## src/rtl/rr_mux_n_pkg.sv

```systemverilog
// Shared types and helpers for the N-way registered multiplexer family.
package mux_pkg;

  // Output register occupancy.
  typedef enum logic {
    OUT_EMPTY = 1'b0,
    OUT_FULL  = 1'b1
  } out_state_e;

  // Width of a channel index: never narrower than one bit.
  function automatic int unsigned sel_w(input int unsigned n);
    int unsigned w;
    w = $clog2(n);
    return (w < 1) ? 1 : w;
  endfunction

  // Low bit of channel idx inside a flattened {ch[N-1], ..., ch[0]} bus.
  function automatic int unsigned slice_lo(input int unsigned idx, input int unsigned width);
    return idx * width;
  endfunction

endpackage

```

## src/rtl/rr_mux_n_if.sv

```systemverilog
// Valid/ready bundle between N producers, the mux and one consumer.
interface rr_mux_n_if #(
  parameter int unsigned WIDTH = 64,
  parameter int unsigned N     = 4
);
  import mux_pkg::*;

  localparam int unsigned SEL_W = sel_w(N);

  logic [N*WIDTH-1:0] in_data;
  logic [N-1:0]       in_valid;
  logic [N-1:0]       in_ready;
  logic [WIDTH-1:0]   out_data;
  logic [SEL_W-1:0]   out_sel;
  logic               out_valid;
  logic               out_ready;

  // Producer/consumer side of the bundle.
  modport master (
    output in_data,
    output in_valid,
    input  in_ready,
    input  out_data,
    input  out_sel,
    input  out_valid,
    output out_ready
  );

  // Mux side of the bundle.
  modport slave (
    input  in_data,
    input  in_valid,
    output in_ready,
    output out_data,
    output out_sel,
    output out_valid,
    input  out_ready
  );

endinterface

```

## src/rtl/rr_mux_n_arbiter.sv

```systemverilog
// Round-robin arbiter: owns the priority pointer and produces a one-hot
// grant plus its binary index.
module rr_arbiter_n
  import mux_pkg::*;
#(
  parameter int unsigned N = 4,
  localparam int unsigned SEL_W = sel_w(N)
) (
  input  logic             clk,
  input  logic             reset,
  input  logic [N-1:0]     req,
  input  logic             advance,
  output logic [N-1:0]     grant,
  output logic [SEL_W-1:0] grant_idx
);

  logic [SEL_W-1:0] ptr_q, ptr_d;
  logic [SEL_W-1:0] cand;
  logic             found;
  int unsigned      srch_idx;

  // Scan ptr, ptr+1, ... with wrap at N; first requester wins.
  always_comb begin
    grant     = '0;
    grant_idx = '0;
    found     = 1'b0;
    srch_idx  = 0;
    cand      = '0;
    for (int unsigned k = 0; k < N; k++) begin
      srch_idx = 32'(ptr_q) + k;
      if (srch_idx >= N) begin
        srch_idx = srch_idx - N;
      end
      cand = SEL_W'(srch_idx);
      if (!found && req[cand]) begin
        found       = 1'b1;
        grant[cand] = 1'b1;
        grant_idx   = cand;
      end
    end
  end

  // Next priority is the channel after the winner; wrap explicitly so a
  // non-power-of-2 N never yields an index of N or above.
  always_comb begin
    ptr_d = ptr_q;
    if (advance) begin
      if (grant_idx == SEL_W'(N - 1)) begin
        ptr_d = '0;
      end else begin
        ptr_d = grant_idx + SEL_W'(1);
      end
    end
  end

  // Priority pointer register.
  always_ff @(posedge clk or posedge reset) begin
    if (reset) begin
      ptr_q <= '0;
    end else begin
      ptr_q <= ptr_d;
    end
  end

endmodule

```

## src/rtl/rr_mux_n.sv

```systemverilog
// N-channel round-robin multiplexer with a one-entry registered output.
module rr_mux_n
  import mux_pkg::*;
#(
  parameter int unsigned WIDTH = 64,
  parameter int unsigned N     = 4
) (
  input  logic      clk,
  input  logic      reset,
  rr_mux_n_if.slave bus
);

  localparam int unsigned SEL_W = sel_w(N);

  out_state_e       state_q, state_d;
  logic [WIDTH-1:0] data_q, data_d;
  logic [SEL_W-1:0] sel_q, sel_d;
  logic [WIDTH-1:0] sel_data;
  logic [N-1:0]     grant;
  logic [SEL_W-1:0] grant_idx;
  logic             load;
  logic             advance;

  // Register can take a word when empty or when the consumer drains it now.
  assign load    = (state_q == OUT_EMPTY) | bus.out_ready;
  // Reset gating keeps in_ready low while reset is held even though the
  // empty register would otherwise report load.
  assign advance = ~reset & load & (|bus.in_valid);

  assign bus.in_ready  = {N{advance}} & grant;
  assign bus.out_data  = data_q;
  assign bus.out_sel   = sel_q;
  assign bus.out_valid = (state_q == OUT_FULL);

  rr_arbiter_n #(.N(N)) u_arb (
    .clk       (clk),
    .reset     (reset),
    .req       (bus.in_valid),
    .advance   (advance),
    .grant     (grant),
    .grant_idx (grant_idx)
  );

  // One-hot AND-OR select over the N input slices.
  always_comb begin
    sel_data = '0;
    for (int unsigned i = 0; i < N; i++) begin
      sel_data = sel_data |
                 (bus.in_data[slice_lo(i, WIDTH) +: WIDTH] & {WIDTH{grant[i]}});
    end
  end

  // Load a granted word, or empty on a drain with nothing to replace it.
  always_comb begin
    state_d = state_q;
    data_d  = data_q;
    sel_d   = sel_q;
    if (advance) begin
      state_d = OUT_FULL;
      data_d  = sel_data;
      sel_d   = grant_idx;
    end else if ((state_q == OUT_FULL) && bus.out_ready) begin
      state_d = OUT_EMPTY;
    end
  end

  // Output register.
  always_ff @(posedge clk or posedge reset) begin
    if (reset) begin
      state_q <= OUT_EMPTY;
      data_q  <= '0;
      sel_q   <= '0;
    end else begin
      state_q <= state_d;
      data_q  <= data_d;
      sel_q   <= sel_d;
    end
  end

endmodule

```

## src/flat_wrapper.sv

```systemverilog
// flat-port wrapper written by rule: the top's interface ports become plain ports
module rr_mux_n_flat import mux_pkg::*;
#(
  parameter int unsigned WIDTH = 64,
  parameter int unsigned N     = 4
)
  (clk, reset, bus_in_data, bus_in_valid, bus_in_ready, bus_out_data, bus_out_sel, bus_out_valid, bus_out_ready);
  rr_mux_n_if #(.WIDTH(WIDTH), .N(N)) bus_i ();
  input  logic clk;
  input  logic reset;
  input wire logic [$bits(bus_i.in_data)-1:0] bus_in_data;
  input wire logic [$bits(bus_i.in_valid)-1:0] bus_in_valid;
  output wire logic [$bits(bus_i.in_ready)-1:0] bus_in_ready;
  output wire logic [$bits(bus_i.out_data)-1:0] bus_out_data;
  output wire logic [$bits(bus_i.out_sel)-1:0] bus_out_sel;
  output wire logic [$bits(bus_i.out_valid)-1:0] bus_out_valid;
  input wire logic [$bits(bus_i.out_ready)-1:0] bus_out_ready;
  assign bus_i.in_data = bus_in_data;
  assign bus_i.in_valid = bus_in_valid;
  assign bus_in_ready = bus_i.in_ready;
  assign bus_out_data = bus_i.out_data;
  assign bus_out_sel = bus_i.out_sel;
  assign bus_out_valid = bus_i.out_valid;
  assign bus_i.out_ready = bus_out_ready;
  rr_mux_n #(.WIDTH(WIDTH), .N(N)) u_core (.clk(clk), .reset(reset), .bus(bus_i));
endmodule
```

## config.mk

```make
export PLATFORM = asap7
export DESIGN_NAME = rr_mux_n_flat
export DESIGN_NICKNAME = d
export VERILOG_FILES = /design/src/rtl/rr_mux_n_pkg.sv /design/src/rtl/rr_mux_n_if.sv /design/src/rtl/rr_mux_n_arbiter.sv /design/src/rtl/rr_mux_n.sv /design/src/flat_wrapper.sv
export SDC_FILE = /design/constraint.sdc
export NUM_CORES = 1
export LEC_CHECK = 0
export CAP_MARGIN = 25
export CORE_MARGIN = 1
export CORE_UTILIZATION = 40
export CORNER = BC
export CTS_CLUSTER_SIZE = 12
export DETAILED_ROUTE_END_ITERATION = 8
export DONT_BUFFER_PORTS = 1
export PLACE_DENSITY = 0.64
export REMOVE_ABC_BUFFERS = 1
export SLEW_MARGIN = 10
export SYNTH_ARGS = -nofsm -noshare
export SYNTH_HDL_FRONTEND = slang
export SYNTH_SLANG_ARGS = --single-unit
```

## constraint.sdc

```tcl
# times in ps, capacitances in fF
create_clock -name clk -period 300 [get_ports clk]
set_input_delay 15 -clock clk [delete_from_list [all_inputs] [get_ports clk]]
set_output_delay 15 -clock clk [all_outputs]
set_load 0.5 [all_outputs]
```

## asap7_excerpts/config.mk

```make
# Some lines of asap7/config.mk
# A value set with ?= is a default, which the design's own settings replace.
export DONT_USE_CELLS          = *x1p*_ASAP7* *xp*_ASAP7*
export DONT_USE_CELLS          += SDF* ICG*
export MIN_ROUTING_LAYER       ?= M2
export MIN_CLK_ROUTING_LAYER   ?= M4
export MAX_ROUTING_LAYER       ?= M7
```

## asap7_excerpts/tech.lef

```lef
# Some lines of asap7/lef/asap7_tech_1x_201209.lef
LAYER M1
  TYPE ROUTING ;
  DIRECTION VERTICAL ;
  PITCH 0.036 ;
  WIDTH 0.018 ;
END M1
LAYER M2
  TYPE ROUTING ;
  DIRECTION HORIZONTAL ;
  WIDTH 0.018 ;
  PITCH 0.045 0.036 ;
END M2
LAYER M3
  TYPE ROUTING ;
  DIRECTION VERTICAL ;
  PITCH 0.036 ;
  WIDTH 0.018 ;
END M3
LAYER M4
  TYPE ROUTING ;
  DIRECTION HORIZONTAL ;
  PITCH 0.048 ;
  WIDTH 0.024 ;
END M4
LAYER M5
  TYPE ROUTING ;
  DIRECTION VERTICAL ;
  PITCH 0.048 ;
  WIDTH 0.024 ;
END M5
LAYER M6
  TYPE ROUTING ;
  DIRECTION HORIZONTAL ;
  PITCH 0.064 ;
  WIDTH 0.032 ;
END M6
LAYER M7
  TYPE ROUTING ;
  DIRECTION VERTICAL ;
  PITCH 0.064 ;
  WIDTH 0.032 ;
  TYPE ROUTING ;
  DIRECTION VERTICAL ;
END M7
# Some lines of asap7/lef/asap7sc7p5t_28_R_1x_220121a.lef
SITE asap7sc7p5t
  CLASS CORE ;
  SIZE 0.054 BY 0.270 ;
END asap7sc7p5t
```

## asap7_excerpts/setRC.tcl

```tcl
# Some lines of asap7/setRC.tcl
# kohm/um and fF/um, for estimates until the routed wires are extracted.
set_layer_rc -layer M2 -resistance 4.62311E-02 -capacitance 1.84542E-01
set_layer_rc -layer M3 -resistance 3.63251E-02 -capacitance 1.53955E-01
set_layer_rc -layer M4 -resistance 2.03083E-02 -capacitance 1.89434E-01
set_layer_rc -layer M5 -resistance 1.93005E-02 -capacitance 1.71593E-01
set_layer_rc -layer M6 -resistance 1.18619E-02 -capacitance 1.76146E-01
set_layer_rc -layer M7 -resistance 1.25311E-02 -capacitance 1.47030E-01
set_wire_rc -signal -resistance 3.23151E-02 -capacitance 1.73323E-01
set_wire_rc -clock -resistance 5.13971E-02 -capacitance 1.44549E-01
```

## asap7_excerpts/cells.lib

```liberty
/* An excerpt, not the whole library; the values are those that the flow read. Cells: for some kinds
   of gate, the type with the most total area after synthesis of run 1. It also covers part of the
   worst setup path after synthesis of run 1. Delay tables are given for some arcs of that path.
   Where several tables fit an arc's edges, the slowest sets its delay; tables that set no delay on
   this path are left out. Further tables are examples, with their first few index points only.
   Units and nominal conditions, the same in each file, are given once. Other cells, attributes and
   tables are omitted. */
/* asap7/lib/NLDM/asap7sc7p5t_AO_RVT_FF_nldm_211120.lib.gz */
library (asap7sc7p5t_AO_RVT_FF_nldm_211120) {
  delay_model : table_lookup;
  capacitive_load_unit (1,ff);
  leakage_power_unit : "1pW";
  time_unit : "1ps";
  voltage_unit : "1V";
  input_threshold_pct_fall : 50;
  input_threshold_pct_rise : 50;
  nom_temperature : 0;
  nom_voltage : 0.77;
  output_threshold_pct_fall : 50;
  output_threshold_pct_rise : 50;
  slew_lower_threshold_pct_fall : 10;
  slew_lower_threshold_pct_rise : 10;
  slew_upper_threshold_pct_fall : 90;
  slew_upper_threshold_pct_rise : 90;
  operating_conditions (PVT_0P77V_0C) {
    process : 1;
    temperature : 0;
    voltage : 0.77;
  }
  lu_table_template (delay_template_7x7_x1) {
    variable_1 : input_net_transition;
    variable_2 : total_output_net_capacitance;
  }
  power_lut_template (power_template_7x7_x1) {
    variable_1 : input_transition_time;
    variable_2 : total_output_net_capacitance;
  }
  cell (AO21x1_ASAP7_75t_R) {
    area : 0.08748;
    pin (Y) {
      direction : output;
      function : "(A1 * A2) + (B)";
      max_capacitance : 46.08;
      timing () {
        related_pin : "B";
        timing_sense : positive_unate;
        timing_type : combinational;
        when : "(!A1 * A2)";
        cell_rise (delay_template_7x7_x1) {
          index_1 ("5, 10, 20, 40, 80, 160, 320");
          index_2 ("0.72, 1.44, 2.88, 5.76, 11.52, 23.04, 46.08");
          values ( \
            "10.343, 12.4777, 16.3956, 24.0208, 39.1377, 69.298, 129.574", \
            "11.8318, 13.9384, 17.8686, 25.4949, 40.6422, 70.8095, 131.094", \
            "13.9533, 16.1035, 20.0729, 27.7224, 42.8609, 73.0289, 133.312", \
            "16.7949, 18.9545, 22.9151, 30.5959, 45.7958, 75.9679, 136.258", \
            "20.3276, 22.5761, 26.5879, 34.2678, 49.4493, 79.7124, 140.036", \
            "24.4726, 26.9243, 31.0385, 38.7229, 53.9251, 84.197, 144.622", \
            "28.6874, 31.5124, 35.9731, 43.7917, 58.9716, 89.3005, 149.705" \
          );
        }
      }
    }
    pin (A1) {
      direction : input;
      capacitance : 0.620008;
    }
    pin (A2) {
      direction : input;
      capacitance : 0.634173;
    }
    pin (B) {
      direction : input;
      capacitance : 0.634463;
    }
  }
  cell (AO222x2_ASAP7_75t_R) {
    area : 0.17496;
    leakage_power () {
      value : 140.366;
    }
    pin (Y) {
      direction : output;
      function : "(A1 * A2) + (B1 * B2) + (C1 * C2)";
      max_capacitance : 92.16;
      internal_power () {
        related_pin : "C2";
        when : "(!A1 * !A2 * !B1 * !B2 * C1)";
        rise_power (power_template_7x7_x1) {
          index_1 ("5, 10");
          index_2 ("1.44, 2.88, 5.76");
          values ( \
            "0.223558, 0.2318, 0.242305", \
            "0.218839, 0.226935, 0.237802" \
          );
        }
      }
    }
    pin (A1) {
      direction : input;
      capacitance : 0.612009;
    }
    pin (A2) {
      direction : input;
      capacitance : 0.577875;
    }
    pin (B1) {
      direction : input;
      capacitance : 0.608173;
    }
    pin (B2) {
      direction : input;
      capacitance : 0.561761;
    }
    pin (C1) {
      direction : input;
      capacitance : 0.652363;
    }
    pin (C2) {
      direction : input;
      capacitance : 0.609353;
    }
  }
}
/* asap7/lib/NLDM/asap7sc7p5t_INVBUF_RVT_FF_nldm_220122.lib.gz */
library (asap7sc7p5t_INVBUF_RVT_FF_nldm_211120) {
  cell (INVx1_ASAP7_75t_R) {
    area : 0.04374;
    leakage_power () {
      value : 32.6162;
    }
    pin (Y) {
      direction : output;
      function : "!A";
      max_capacitance : 46.08;
    }
    pin (A) {
      direction : input;
      capacitance : 0.683716;
    }
  }
}
/* asap7/lib/NLDM/asap7sc7p5t_OA_RVT_FF_nldm_211120.lib.gz */
library (asap7sc7p5t_OA_RVT_FF_nldm_211120) {
  lu_table_template (delay_template_7x7_x1) {
    variable_1 : input_net_transition;
    variable_2 : total_output_net_capacitance;
  }
  cell (OA22x2_ASAP7_75t_R) {
    area : 0.1458;
    leakage_power () {
      value : 128.565;
    }
    pin (Y) {
      direction : output;
      function : "(A1 * B1) + (A1 * B2) + (A2 * B1) + (A2 * B2)";
      max_capacitance : 92.16;
      timing () {
        related_pin : "B2";
        timing_sense : positive_unate;
        timing_type : combinational;
        when : "(A1 * !A2 * !B1)";
        cell_rise (delay_template_7x7_x1) {
          index_1 ("5, 10, 20, 40, 80, 160, 320");
          index_2 ("1.44, 2.88, 5.76, 11.52, 23.04, 46.08, 92.16");
          values ( \
            "16.3775, 18.9267, 23.3133, 31.2404, 46.5365, 76.8673, 137.42", \
            "17.3118, 19.8696, 24.2356, 32.1797, 47.4744, 77.8077, 138.356", \
            "19.156, 21.7058, 26.0809, 34.0144, 49.3106, 79.6441, 140.192", \
            "21.9606, 24.5737, 28.9916, 36.9698, 52.2879, 82.6236, 143.177", \
            "25.8792, 28.5327, 33.083, 41.1358, 56.5531, 86.9845, 147.516", \
            "30.8029, 33.6581, 38.3219, 46.4708, 61.8629, 92.2793, 152.922", \
            "35.942, 39.2674, 44.3045, 52.8168, 68.2051, 98.7597, 159.336" \
          );
        }
      }
    }
    pin (A1) {
      direction : input;
      capacitance : 0.610814;
    }
    pin (A2) {
      direction : input;
      capacitance : 0.649591;
    }
    pin (B1) {
      direction : input;
      capacitance : 0.563203;
    }
    pin (B2) {
      direction : input;
      capacitance : 0.618206;
    }
  }
}
/* asap7/lib/NLDM/asap7sc7p5t_SIMPLE_RVT_FF_nldm_211120.lib.gz */
library (asap7sc7p5t_SIMPLE_RVT_FF_nldm_250407) {
  lu_table_template (delay_template_7x7) {
    variable_1 : input_net_transition;
    variable_2 : total_output_net_capacitance;
  }
  cell (AND2x2_ASAP7_75t_R) {
    area : 0.08748;
    pin (Y) {
      direction : output;
      function : "(A * B)";
      max_capacitance : 92.16;
      timing () {
        related_pin : "A";
        timing_sense : positive_unate;
        timing_type : combinational;
        cell_fall (delay_template_7x7) {
          index_1 ("5, 10, 20, 40, 80, 160, 320");
          index_2 ("1.44, 2.88, 5.76, 11.52, 23.04, 46.08, 92.16");
          values ( \
            "14.7889, 17.0451, 20.8803, 27.86, 41.3652, 68.1907, 121.715", \
            "16.4898, 18.7461, 22.5859, 29.5735, 43.0813, 69.8785, 123.438", \
            "19.8157, 22.0731, 25.917, 32.9184, 46.4411, 73.2667, 126.787", \
            "25.0816, 27.4386, 31.3662, 38.4146, 51.9648, 78.7589, 132.277", \
            "32.54, 35.0937, 39.1746, 46.3279, 59.9448, 86.7175, 140.217", \
            "43.3031, 46.1448, 50.5439, 57.8752, 71.442, 98.2539, 151.8", \
            "59.4116, 62.6412, 67.507, 75.2738, 89.032, 115.719, 169.205" \
          );
        }
      }
    }
    pin (A) {
      direction : input;
      capacitance : 0.565527;
    }
    pin (B) {
      direction : input;
      capacitance : 0.577011;
    }
  }
}
/* asap7/lib/NLDM/asap7sc7p5t_SEQ_RVT_FF_nldm_220123.lib */
library (asap7sc7p5t_SEQ_RVT_FF_nldm_220123) {
  power_lut_template (passive_power_template_7x1) {
    variable_1 : input_transition_time;
  }
  cell (DFFASRHQNx1_ASAP7_75t_R) {
    area : 0.37908;
    leakage_power () {
      value : 190.671;
    }
    pin (QN) {
      direction : output;
      function : "IQN";
      max_capacitance : 46.08;
    }
    pin (CLK) {
      direction : input;
      capacitance : 0.503152;
      internal_power () {
        when : "(!D * !RESETN * !SETN * !QN)";
        rise_power (passive_power_template_7x1) {
          index_1 ("5, 10, 20");
          values ( \
            "0.3345, 0.32966, 0.324972" \
          );
        }
      }
    }
    pin (D) {
      direction : input;
      capacitance : 0.623429;
    }
    pin (RESETN) {
      direction : input;
      capacitance : 0.802909;
    }
    pin (SETN) {
      direction : input;
      capacitance : 1.16446;
    }
    ff (IQN,IQNN) {
      clear : "!SETN";
      clocked_on : "CLK";
      next_state : "!D";
      preset : "!RESETN";
    }
  }
}
```

Yosys cells after proc, flatten, opt, wreduce, memory -nomap -nowiden
Index checks and enable logic that the tools add are counted.

Add/subtract/negate cells: 8. $lt $le $gt $ge: 12. Eq/ne operators: 1. Multiplexer cells: 34. Bitwise logic cells: 16. Reduce and logical (&&, ||, !) cells: 13.

Operators by type and width (number): 64-bit AND (4); 64-bit bitwise OR (3); 2-bit two-way mux (9); 4-bit two-way mux (4); 1-bit two-way mux (13); 2-bit by 3-bit less-than comparator with 1-bit output (second input constant) (4); 4-bit bitwise OR (3); 3-bit greater-or-equal comparator (second input constant) (3); 1-bit binary-select mux with 2-bit select (4); 1-bit demux with 2-bit select (4); 2-bit by 1-bit greater-or-equal comparator with 1-bit output (second input constant) (4); 1-bit logical AND (8); 2-bit by 1-bit subtractor with 2-bit output (second input constant) (4); 2-bit by 2-bit adder with 3-bit output (second input constant) (2); 4-bit AND (1); 4-bit OR reduction (1); 2-bit by 1-bit adder with 3-bit output (second input constant) (1); 2-bit by 3-bit greater-or-equal comparator with 1-bit output (second input constant) (1); 1-bit zero test (3); 2-bit by 1-bit adder with 2-bit output (second input constant) (1); 1-bit AND (2); 2-bit == test (second input constant) (1); 1-bit NOT (2); 2-bit nonzero test (1); 1-bit bitwise OR (1).

Register bits: 69. Output and inout port bits: 71. Logic and storage cells: 88.

Longest topological paths before layout
Gate-level depths: netlist of run 1.

Word-level depth: 18. Depth in mapped cells: 8. Gate-level depth less buffers: 5.

Hierarchy
From an unflattened synthesis of run 1, not the netlist that was laid out.

Cells, all modules: 496. Area, all modules: 72.419 um^2.

By module, submodules not included: rr_mux_n (instances 1, cells an instance 463, area each 68.657 um^2, seq. area each 25.398 um^2); rr_arbiter_n (instances 1, cells an instance 33, area each 3.762 um^2, seq. area each 0.758 um^2).

Worst setup path before layout of run 1
Ideal clock, no wire load.

Path kind: input to register. Start point: in reset. End point: reg u_core.data_q[0] (netlist: u_core.bus.out_data[0]). Library setup time: 14.7 ps. Arrival: 282.6 ps. Path slack: 2.7 ps. Stages: 7. Path buffers: 2. Path through: INVx1 -> AND2x2 -> OAI21x1 -> BUFx3 -> BUFx3 -> AO21x1 -> OA22x2.

Cells in the longest elaborated chain, start to end: 3.

RTL lines: start, declared (RTL line flat_wrapper.sv:10) `input logic reset;`; 1-bit NOT (RTL line rr_mux_n.sv:28) `assign advance = ~reset & load & (|bus.in_valid);`; 1-bit AND (2 in a row) (RTL line rr_mux_n.sv:28); end signal, assigned (RTL line rr_mux_n.sv:75) `data_q <= data_d;`; end, declared (RTL line rr_mux_n.sv:16) `logic [WIDTH-1:0] data_q, data_d;`.

Every way passes these cells. A chain may end at the register's enable or synchronous reset.

Final worst setup path of run 1
Start point: reg u_core.state_q (netlist: u_core.bus.out_valid). End point: out bus_in_ready[1].

Cells in the longest elaborated chain, start to end: 5.

RTL lines: start, declared (RTL line rr_mux_n.sv:15) `out_state_e state_q, state_d;`; start signal, assigned (RTL line rr_mux_n.sv:74) `state_q <= state_d;`; 1-bit NOT (RTL line rr_mux_n.sv:25) `assign load = (state_q == OUT_EMPTY) | bus.out_ready;`; 1-bit bitwise OR (RTL line rr_mux_n.sv:25); 1-bit AND (2 in a row) (RTL line rr_mux_n.sv:28); 4-bit AND (RTL line rr_mux_n.sv:30) `assign bus.in_ready = {N{advance}} & grant;`; end, declared (RTL line flat_wrapper.sv:13) `output wire logic [$bits(bus_i.in_ready)-1:0] bus_in_ready;`.

Every way passes these cells.

Use of the excerpt's cells after synthesis of run 1
Instances and area: DFFASRHQNx1 (number 69, area of all instances 26.157 um^2); AO222x2 (number 64, area of all instances 11.197 um^2); OA22x2 (number 64, area of all instances 9.331 um^2); AO21x1 (number 71, area of all instances 6.211 um^2); INVx1 (number 73, area of all instances 3.193 um^2); AND2x2 (number 8, area of all instances 0.700 um^2); types not in the excerpt (17) (number 73, area of all instances 7.159 um^2); total (number 422, area of all instances 63.948 um^2).

Cell delays on the worst setup path before layout of run 1
Ideal clock, no wire load.

Path kind: input to register. Input arrival: 15.0 ps.

Arcs: INVx1 (arc A to Y, edge in and out rise to fall, input transition 0.0 ps, load capacitance 55.78 fF, cell delay 130.3 ps, output arrival 145.3 ps); AND2x2 (arc A to Y, edge in and out fall to fall, input transition 272.8 ps, load capacitance 2.64 fF, cell delay 57.3 ps, output arrival 202.6 ps); OAI21x1 (arc B to Y, edge in and out fall to rise, input transition 16.7 ps, load capacitance 2.42 fF, cell delay 10.3 ps, output arrival 212.9 ps); BUFx3 (arc A to Y, edge in and out rise to rise, input transition 23.4 ps, load capacitance 6.47 fF, cell delay 21.7 ps, output arrival 234.6 ps); BUFx3 (arc A to Y, edge in and out rise to rise, input transition 16.3 ps, load capacitance 6.27 fF, cell delay 19.9 ps, output arrival 254.5 ps); AO21x1 (arc B to Y, edge in and out rise to rise, input transition 15.8 ps, load capacitance 0.62 fF, cell delay 12.8 ps, output arrival 267.2 ps); OA22x2 (arc B2 to Y, edge in and out rise to rise, input transition 7.6 ps, load capacitance 0.62 fF, cell delay 15.4 ps, output arrival 282.6 ps).

Arrival: 282.6 ps. Required time: 285.3 ps. Path slack: 2.7 ps.

==> metrics.md, run 1 <==
| Metric | Value |
|---|---|
| Synth cell types | 23 |
| Setup CP Type | register to primary output |
| Total GRT Usage | 10.3% |
| Clock skew | 1.89 ps |
| Largest net degree at the start of global routing | 70 |
| Synth Warn # | 1 |
| Leakage | 0.0394 uW |
| Die Wd | 14.6 um |
| Final Hold Fails | 0 |
| Syn-to-layout area delta | 35.1% |
| Slew HR | 37.7% |
| Syn Inst Count | 422 |
| DRT Wirelength | 2010 um |
| CTS root buffer | BUFx4 |
| Share of cells above drive strength 1 | 58.5% |
| Flops & latches, synth | 69 |
| CTS H-tree lvls | 3 |
| Die Area | 214 um^2 |
| Reg2Reg Depth | 8 |
| Post-synthesis sequential area ratio | 40.9% |
| CP required | 285 ps |
| Total core area | 156 um^2 |
| PortBufs | 0 |
| CTS buffer count | 9 |
| Hold Path Depth | 3 |
| Initial core utilization | 40.9% |
| Clock latency on the worst-skew pair | 46 ps |
| Pwr Total | 1480 uW |
| CP Launch Type | register |
| CTS tree | built |
| Final instance area | 86.4 um^2 |
| Vias in the first global route | 5,627 |
| NumNets Final | 975 |
| Final period util | 95.1% |
| Commonest cells in the netlist | INVx1 (73), AO21x1 (71), DFFASRHQNx1 (69) |
| Critical-path top delay cell | OAI21x1 |
| Critical Path Max Stage Delay | 78 ps |
| Post-DRT Antenna Nets | 0 |
| Max Clk Rate | 3.50 GHz |
| Ys flop type | DFFASRHQNx1 |
| Reg clk slew, reported paths | 17 ps |
| Mapped Avg Cell Area | 0.152 um^2 |
| CTS Buffer Depth | 2 |
| Final hold slack | 0.0189 ps |
| Clk sinks | 69 |
| Top-area cell type share of the netlist area | 40.9% |
| Cts repair resizes | 0 |
| Yosys top cell by area | DFFASRHQNx1 |
| Status | completed |
| Max-slew violations | 0 |
| Drt via density | 7.64 |
| Most common cell in the netlist | INVx1 |
| Post-synth ARST share | 100% |
| HP Class | input pin to register |
| Fillers | 759 |
| Final std cells w/o fill | 808 |
| First DRT Iteration DRCs | 120 |
| Dpl ws | 63.0 ps |
| VDD IR max | 3.44 mV |
| DIE HEIGHT | 14.6 um |
| Ports | 334 |
| Post-CTS Setup Bufs | 0 |
| Placed cells | 544 |
| First-pass GRT wire length | 2750 um |
| Leading post-synthesis cells by cell area | DFFASRHQNx1 (41%), AO222x2 (18%), OA22x2 (15%), AO21x1 (9.7%), INVx1 (5.0%) |
| Max cap viols | 0 |
| Vias | 6,176 |
| Worst-margin pin slew | 200 ps |
| Final WS setup | 14.6 ps |
| RD Place Congestion | 0.548 |
| Critical path, cell by cell | OAI21x1 > BUFx6f > OR3x1 > NOR2x1 |
| Row count | 46 |
| DRC | 0 |
| Crit-path max FO | 35 |
| CP top delay family | compound AO/OA/AOI/OAI gates |
| Crit. path cell count | 4 |
| DP Area | 66.4 um^2 |
| Buf/Inv on CP | 1 |
| Power Dens Cells | 17,100 nW/um^2 |
| Antenna diode count | 0 |
| CP endpoint kind | primary output |
| Critical path arrival | 270 ps |
| Drt wl/cell | 2.49 um |
| GRT overflow | 0 |
| TritonRoute pass-1 iters | 4 |
| Synthesized cell area | 63.9 um^2 |
| Tmin final | 285 ps |
| Final setup violation count | 0 |
| RSZ-0062 raised after global routing | false |
| DPL Wire Length | 1320 um |
[what timing repair did]
action,in CTS,in global routing
hold endpoints to repair,136,66
setup endpoints to repair,0,1
hold buffers,113,136
[worst register-to-register path: stages (launching register included)]
cell and delay, ps:
DFFASRHQNx1 76, INVx4 16, AO21x1 18, AO32x1 43, BUFx6f 26, AO21x1 50
BUFx2 15, OA22x2 18, BUFx2 13
[report_power, final]
part / internal, uW / total (uW) / switching [uW]
clock network: 144 / 261 / 118
logic: 417 / 719 / 302
registers: 460 / 499 / 39.4
[stage by stage]
step,setup TNS (ps),utilization (%)
after floorplan,-3645,-
after detailed placement,0,42.5
after CTS,0,48.9
after global routing,0,55.3
final,0,55.3
after global placement,0,42.5
[cell type report]
type	count	area (um^2)	share of cell area (%)
Tie cell	69	3.02	3.49
Multi-Input combinational cell	231	30.2	34.9
Inverter	74	3.30	3.81
Timing Repair Buffer	258	19.3	22.3
Sequential cell	69	26.2	30.3
Clock buffer	15	1.78	2.06
Tap cell	92	2.68	3.11
[sequential cells by signal, indices dropped and copies added (netlist names)]
signal                count
u_core.bus.out_sel        2
u_core.bus.out_valid      1
u_core.bus.out_data      64
u_core.u_arb.ptr_q        2
[per-layer routing]
| metal | wire, um | global-route usage [%] | share of wire [%] |
|---|---|---|---|
| M5 | 226 | 6.42 | 11 |
| M2 | 547 | 19.5 | 27 |
| M7 | 0 | 0 | 0 |
| M4 | 351 | 6.63 | 17 |
| M3 | 882 | 18.7 | 44 |
| M6 | 0 | 0 | 0 |
[worst paths after layout]
| kind | slack, ps | startpoint | end |
|---|---|---|---|
| max in group asynchronous | 266 | reset | u_core.bus.out_data[33]$_DFFE_PP0P_ |
| worst min-delay path | 0.02 | bus_in_data[80] | u_core.bus.out_data[16]$_DFFE_PP0P_ |
| worst max register to register | 23 | u_core.u_arb.ptr_q[1]$_DFFE_PP0P_ | u_core.bus.out_data[28]$_DFFE_PP0P_ |
| worst max-delay path | 15 | u_core.bus.out_valid$_DFFE_PP0P_ | bus_in_ready[1] |
| min in group asynchronous | 3 | reset | u_core.bus.out_data[26]$_DFFE_PP0P_ |
| worst min register to register | 39 | u_core.bus.out_sel[0]$_DFFE_PP0P_ | u_core.bus.out_sel[0]$_DFFE_PP0P_ |
[cells in the final DEF (no fill, tap or decap), types with 2 or more instances in the layout]
| cell | count |
|---|---|
| TIEHIx1 | 69 |
| OA21x2 | 5 |
| BUFx2 | 252 |
| BUFx3 | 3 |
| OA22x2 | 64 |
| OAI21x1 | 5 |
| NOR2x1 | 3 |
| AO21x1 | 71 |
| BUFx6f | 6 |
| BUFx12 | 2 |
| AO32x1 | 3 |
| AND2x2 | 8 |
| DFFASRHQNx1 | 69 |
| AO222x2 | 64 |
| BUFx4 | 9 |
| OA211x2 | 2 |
| INVx1 | 72 |
[kinds of logic (layout without fill, tap and decap cells)]
group                  Yosys count  in the layout  share of synthesized area (%)
buffers and inverters          121            347                           11.9
AO/OA/AOI/OAI                  217            217                           45.1
AND/OR/NAND/NOR                 14             14                           2.03
flip-flops                      69             69                           40.9
other                            1             69                         0.0684
Note: power is estimated with default switching activity, not from simulation.
==> run 2, diff against run 1 <==
- PLACE_DENSITY: 0.64 -> 0.62
- clock period: 300 -> 310 ps (I/O delays scaled with it)
==> run 2 against run 1 <==
  * The run now ends with negative hold slack unresolved
  * Register-to-register slack got worse by 6 ps
  * Via count fell by 1.5%
  * First-iteration DRC count increased by 25%
  * Clock power grew 4%
  * Hold slack lost 0.36 ps
  * Global-route usage grew 0.080 points
  * Critical path depth increased by 4
  * Sequential cell count unchanged
  * Power is 2.2% lower
  * Core utilization about the same
  * Clock skew up 0.27 ps
  * Sequential power decreased by 3%
  * Largest power group unchanged
==> metrics.md, run 2 (synthesized netlist as in run 1, its figures left out) <==
| Metric | Value |
|---|---|
| Initial core utilization | 40.9% |
| Clock latency on the worst-skew pair | 46 ps |
| RD Place Congestion | 0.568 |
| RSZ-0062 raised after global routing | false |
| Row count | 46 |
| Vias in the first global route | 5,567 |
| Final std cells w/o fill | 807 |
| Total core area | 156 um^2 |
| Syn-to-layout area delta | 35.2% |
| NumNets Final | 973 |
| CTS tree | built |
| Reg-to-reg slack, setup | 17 ps |
| Final hold slack | -0.341 ps |
| HP Class | input pin to register |
| DIE HEIGHT | 14.6 um |
| DR WL M4 | 345 um |
| Crit-path max FO | 65 |
| Final period util | 94.4% |
| PortBufs | 0 |
| Ports | 334 |
| Max cap viols | 0 |
| Tmin final | 293 ps |
| Max-slew violations | 0 |
| Vias | 6,085 |
| Clk sinks | 69 |
| Worst-margin pin slew | 195 ps |
| Post-DRT Antenna Nets | 0 |
| Final instance area | 86.4 um^2 |
| Most frequent cells in the layout | BUFx2 (249), INVx1 (72), AO21x1 (71) |
| Reg clk slew, reported paths | 17 ps |
| Max Clk Rate | 3.42 GHz |
| DRT Wirelength | 1980 um |
| Slew HR | 39.1% |
| VDD IR max | 2.99 mV |
| GRT overflow | 0 |
| DRC | 0 |
| DRT M2 WL | 562 um |
| Drt wl/cell | 2.45 um |
| CTS buffer count | 9 |
| Placed cells | 543 |
| DP Area | 66.4 um^2 |
| Share of cells above drive strength 1 | 58.5% |
| Pwr Total | 1450 uW |
| Drt via density | 7.54 |
| Power Dens Cells | 16,700 nW/um^2 |
| DPL Wire Length | 1340 um |
| First DRT Iteration DRCs | 150 |
| CTS H-tree lvls | 3 |
| Final Hold Fails | 3 |
| CTS root buffer | BUFx4 |
| CP Launch Type | register |
| Total GRT Usage | 10.4% |
| Leakage | 0.0395 uW |
| Max FFs per register | 64 |
| Die Area | 214 um^2 |
| Status | finished with violations |
| Most common cell after layout, fill and taps aside | BUFx2 |
| Cts repair resizes | 0 |
| Die Wd | 14.6 um |
| Antenna diode count | 0 |
| Largest net degree at the start of global routing | 70 |
| Clock skew | 2.15 ps |
| Critical path arrival | 337 ps |
| Final setup violation count | 0 |
| Setup CP Type | register to register |
| First-pass GRT wire length | 2790 um |
| M3 routed WL | 862 um |
| TritonRoute pass-1 iters | 4 |
| CTS Buffer Depth | 2 |
| CP endpoint kind | register |
| CP required | 355 ps |
| Violated checks | negative hold slack |
[run 2: cell count changes in the layout (fill, tap and decap cells not counted)]
cell,before,now
BUFx3,3,1
INVx3,0,2
BUFx8,1,2
BUFx2,252,249
BUFx6f,6,7
[run 2: routing by layer]
layer,part of all wire (%),track usage (%)
M2,28,19.5
M3,44,18.3
M4,17,6.79
M5,11,7.25
M6,0,0
M7,0,0
[run 2: metrics by stage]
step           setup TNS (ps)  setup WS [ps]  utilization [%]
3_3_place_gp                0           77.6             42.5
4_1_cts                     0           30.1             49.0
5_1_grt                     0           13.7             55.3
3_5_place_dp                0           73.1             42.5
6_report                    0           17.3             55.3
2_1_floorplan           -2963          -52.1                -
[run 2: power breakdown]
group | total, uW | switching (uW) | internal [uW] | leakage, uW
Sequential | 482 | 37.7 | 445 | 0.00836
Combinational | 693 | 289 | 404 | 0.0295
Clock | 271 | 122 | 148 | 0.00159
Total | 1450 | 449 | 997 | 0.0395
[run 2: worst max-delay path: stages (launching register included)]
cell and delay (ps):
DFFASRHQNx1 76, INVx4 18, OAI21x1 10, AO32x1 25, BUFx6f 21, AO222x2 54
BUFx2 15, OA22x2 18, BUFx2 14
[run 2: layout make-up]
| class | instances | area, um^2 |
|---|---|---|
| clock buffer | 14 | 1.81 |
| clock inverter | 2 | 0.146 |
| fill | 758 | 69.8 |
| inverter | 74 | 3.30 |
| multi-input combinational | 231 | 30.2 |
| sequential | 69 | 26.2 |
| tap | 92 | 2.68 |
| tie | 69 | 3.02 |
| timing repair buffer | 256 | 19.2 |
[run 2: worst paths after layout]
kind | start | end | depth (start not counted)
hold / removal | bus_in_data[86] | u_core.bus.out_data[22]$_DFFE_PP0P_ | 3
min in group asynchronous | reset | u_core.bus.out_valid$_DFFE_PP0P_ | 4
max in group asynchronous | reset | u_core.bus.out_data[52]$_DFFE_PP0P_ | 4
hold reg to reg | u_core.bus.out_sel[0]$_DFFE_PP0P_ | u_core.bus.out_sel[0]$_DFFE_PP0P_ | 1
setup reg to reg | u_core.u_arb.ptr_q[1]$_DFFE_PP0P_ | u_core.bus.out_data[63]$_DFFE_PP0P_ | 8
setup / recovery | u_core.u_arb.ptr_q[1]$_DFFE_PP0P_ | u_core.bus.out_data[63]$_DFFE_PP0P_ | 8
[run 2: timing repair]
item                      4_1_cts  5_1_grt
setup buffers                   0        0
hold buffers                  113      135
hold endpoints to repair      136       66
==> run 3, diff against run 2 <==
- CORE_UTILIZATION: 40 -> 64
- PLACE_DENSITY: 0.62 -> 0.87
==> run 3 against run 2 <==
  * The run still ends with negative hold slack unresolved
  * Critical path depth stayed put
  * First-iteration DRC count is 110% higher
  * Combinational power is 3% higher
  * Maximum frequency is 1.8% higher
  * Critical endpoint is now u_core.bus.out_data[59]$_DFFE_PP0P_
  * Cell area fell by 0.96%
  * Clock skew is 1.7 ps higher
  * Sequential power is 0.8% higher
  * Routed wire length grew 21%
  * Sequential share of layout area up 0.29 points
==> metrics.md, run 3 (synthesized netlist as in run 1, its figures left out) <==
| Metric | Value |
|---|---|
| Status | finished with violations |
| Violated checks | negative hold slack |
| Clock skew | 3.83 ps |
| Seq pwr share | 33.9% |
| Power Dens Cells | 16,700 nW/um^2 |
| Final hold slack | -1.69 ps |
| Die Wd | 12.0 um |
| Clock latency on the worst-skew pair | 47 ps |
| Most frequent cell on the critical path | BUFx2 |
| Reg area | 26.2 um^2 |
| Row count | 36 |
| CP required | 357 ps |
| First DRT Iteration DRCs | 313 |
| Placed cells | 527 |
| Initial core utilization | 66.2% |
| CTS root buffer | BUFx2 |
| Largest net degree at the start of global routing | 70 |
| Critical path, cell by cell | INVx4 > AOI21x1 > OA21x2 > BUFx3 > AO222x2 > BUFx2 > OA22x2 > BUFx2 |
| CP endpoint kind | register |
| Final period util | 92.8% |
| Cts repair resizes | 0 |
| Clock share of power | 16.5% |
| PortBufs | 0 |
| DPL Wire Length | 1360 um |
| Setup CP Type | register to register |
| Multi-input logic area | 30.2 um^2 |
| DRT Wirelength | 2390 um |
| Crit-path max FO | 33 |
| Reg-to-reg slack, setup | 22 ps |
| CTS H-tree lvls | 3 |
| TritonRoute pass-1 iters | 4 |
| Clk sinks | 69 |
| DRC | 0 |
| Vias | 6,630 |
| Final WS setup | 22.3 ps |
| Critical Path Max Stage Delay | 80 ps |
| Total GRT Usage | 15.9% |
| Max-slew violations | 0 |
| Post-DRT Antenna Nets | 0 |
| Final std cells w/o fill | 787 |
| Max cap viols | 0 |
| Antenna diode count | 0 |
| Net Sw Power | 487 uW |
| Drt via density | 8.42 |
| Syn-to-layout area delta | 33.9% |
| Most frequent cells in the layout | BUFx2 (252), INVx1 (72), AO21x1 (71) |
| Final setup violation count | 0 |
| Drt wl/cell | 3.03 um |
| Final core utilization | 88.6% |
| Slew HR | 65.4% |
| Share of cells above drive strength 1 | 58.5% |
| HP Class | input pin to register |
| CTS buffer count | 9 |
| GRT overflow | 0 |
| Tmin final | 288 ps |
| Critical-path top delay cell | DFFASRHQNx1 |
| Max FFs per register | 64 |
| Die Area | 144 um^2 |
| Max Clk Rate | 3.48 GHz |
| Dpl ws | 65.2 ps |
| RD Place Congestion | 0.574 |
| CP Launch Type | register |
| Leakage | 0.0392 uW |
| Worst-margin pin slew | 111 ps |
| Most common cell after layout, fill and taps aside | BUFx2 |
| CTS Buffer Depth | 2 |
| Internal power | 947 uW |
| Fillers | 295 |
| RSZ-0062 raised after global routing | false |
| First-pass GRT wire length | 2910 um |
| Final Hold Fails | 24 |
| Ports | 334 |
| VDD IR max | 7.32 mV |
| Vias in the first global route | 5,396 |
| Total core area | 96.6 um^2 |
| DIE HEIGHT | 12.0 um |
| NumNets Final | 973 |
| Critical path arrival | 335 ps |
| Gate power share | 49.7% |
| CTS tree | built |
| Switching share of total power | 34.0% |
| Reg clk slew, reported paths | 28 ps |
run 3: cell types whose count changed in the layout (fill, tap and decap cells not counted):
cell / before / now
BUFx16f: 0 / 1
BUFx8: 2 / 1
INVx5: 0 / 1
BUFx3: 1 / 9
INVx4: 1 / 2
BUFx6f: 7 / 3
BUFx2: 249 / 252
BUFx4: 9 / 0
run 3: layout make-up:
class / count / share of cell area, %
Multi-Input combinational cell: 231 / 35.2
Timing Repair Buffer: 256 / 22.5
Clock inverter: 4 / 0.392
Tie cell: 69 / 3.53
Sequential cell: 69 / 30.6
Inverter: 74 / 3.85
Clock buffer: 12 / 1.52
Tap cell: 72 / 2.45
run 3: routing by layer:
metal	track usage, %	wire [um]
M2	30.0	525
M6	0.304	3
M4	9.67	550
M7	0	5
M5	10.2	213
M3	29.3	1090
run 3: stage by stage:
stage	setup TNS [ps]	instance area (um^2)	power, uW
floorplan	-2963	62.6	930
finish	0	85.6	1430
global placement	0	65.9	977
global route	0	85.6	1460
detailed placement	0	65.9	986
CTS	0	75.7	1290
run 3: power groups by stage:
| stage | registers, uW | clock network [uW] | logic, uW |
|---|---|---|---|
| after floorplan | 488 | 0 | 442 |
| after global placement | 489 | 0 | 488 |
| after detailed placement | 491 | 0 | 495 |
| after CTS | 481 | 232 | 578 |
| after global routing | 489 | 242 | 730 |
| final | 486 | 236 | 712 |
run 3: what timing repair did:
item                       4_1_cts  5_1_grt
setup endpoints to repair        0        0
hold buffers                   111      132
hold endpoints to repair        67       89
setup buffers                    0        0
run 3: path summary, 6_finish.rpt:
check	startpoint	end	cells after the start
max reg2reg	u_core.u_arb.ptr_q[1]$_DFFE_PP0P_	u_core.bus.out_data[59]$_DFFE_PP0P_	8
max in group asynchronous	reset	u_core.bus.out_data[48]$_DFFE_PP0P_	5
min reg2reg	u_core.bus.out_sel[0]$_DFFE_PP0P_	u_core.bus.out_sel[0]$_DFFE_PP0P_	1
min	bus_in_data[72]	u_core.bus.out_data[8]$_DFFE_PP0P_	3
max	u_core.u_arb.ptr_q[1]$_DFFE_PP0P_	u_core.bus.out_data[59]$_DFFE_PP0P_	8
min in group asynchronous	reset	u_core.bus.out_valid$_DFFE_PP0P_	4
run 3: worst max-delay path, delay by kind of cell, from the launching register on:
| kind | cells | cell delay (ps) |
|---|---|---|
| compound gates | 4 | 109 |
| buf+inv | 4 | 86 |
| flops | 1 | 80 |
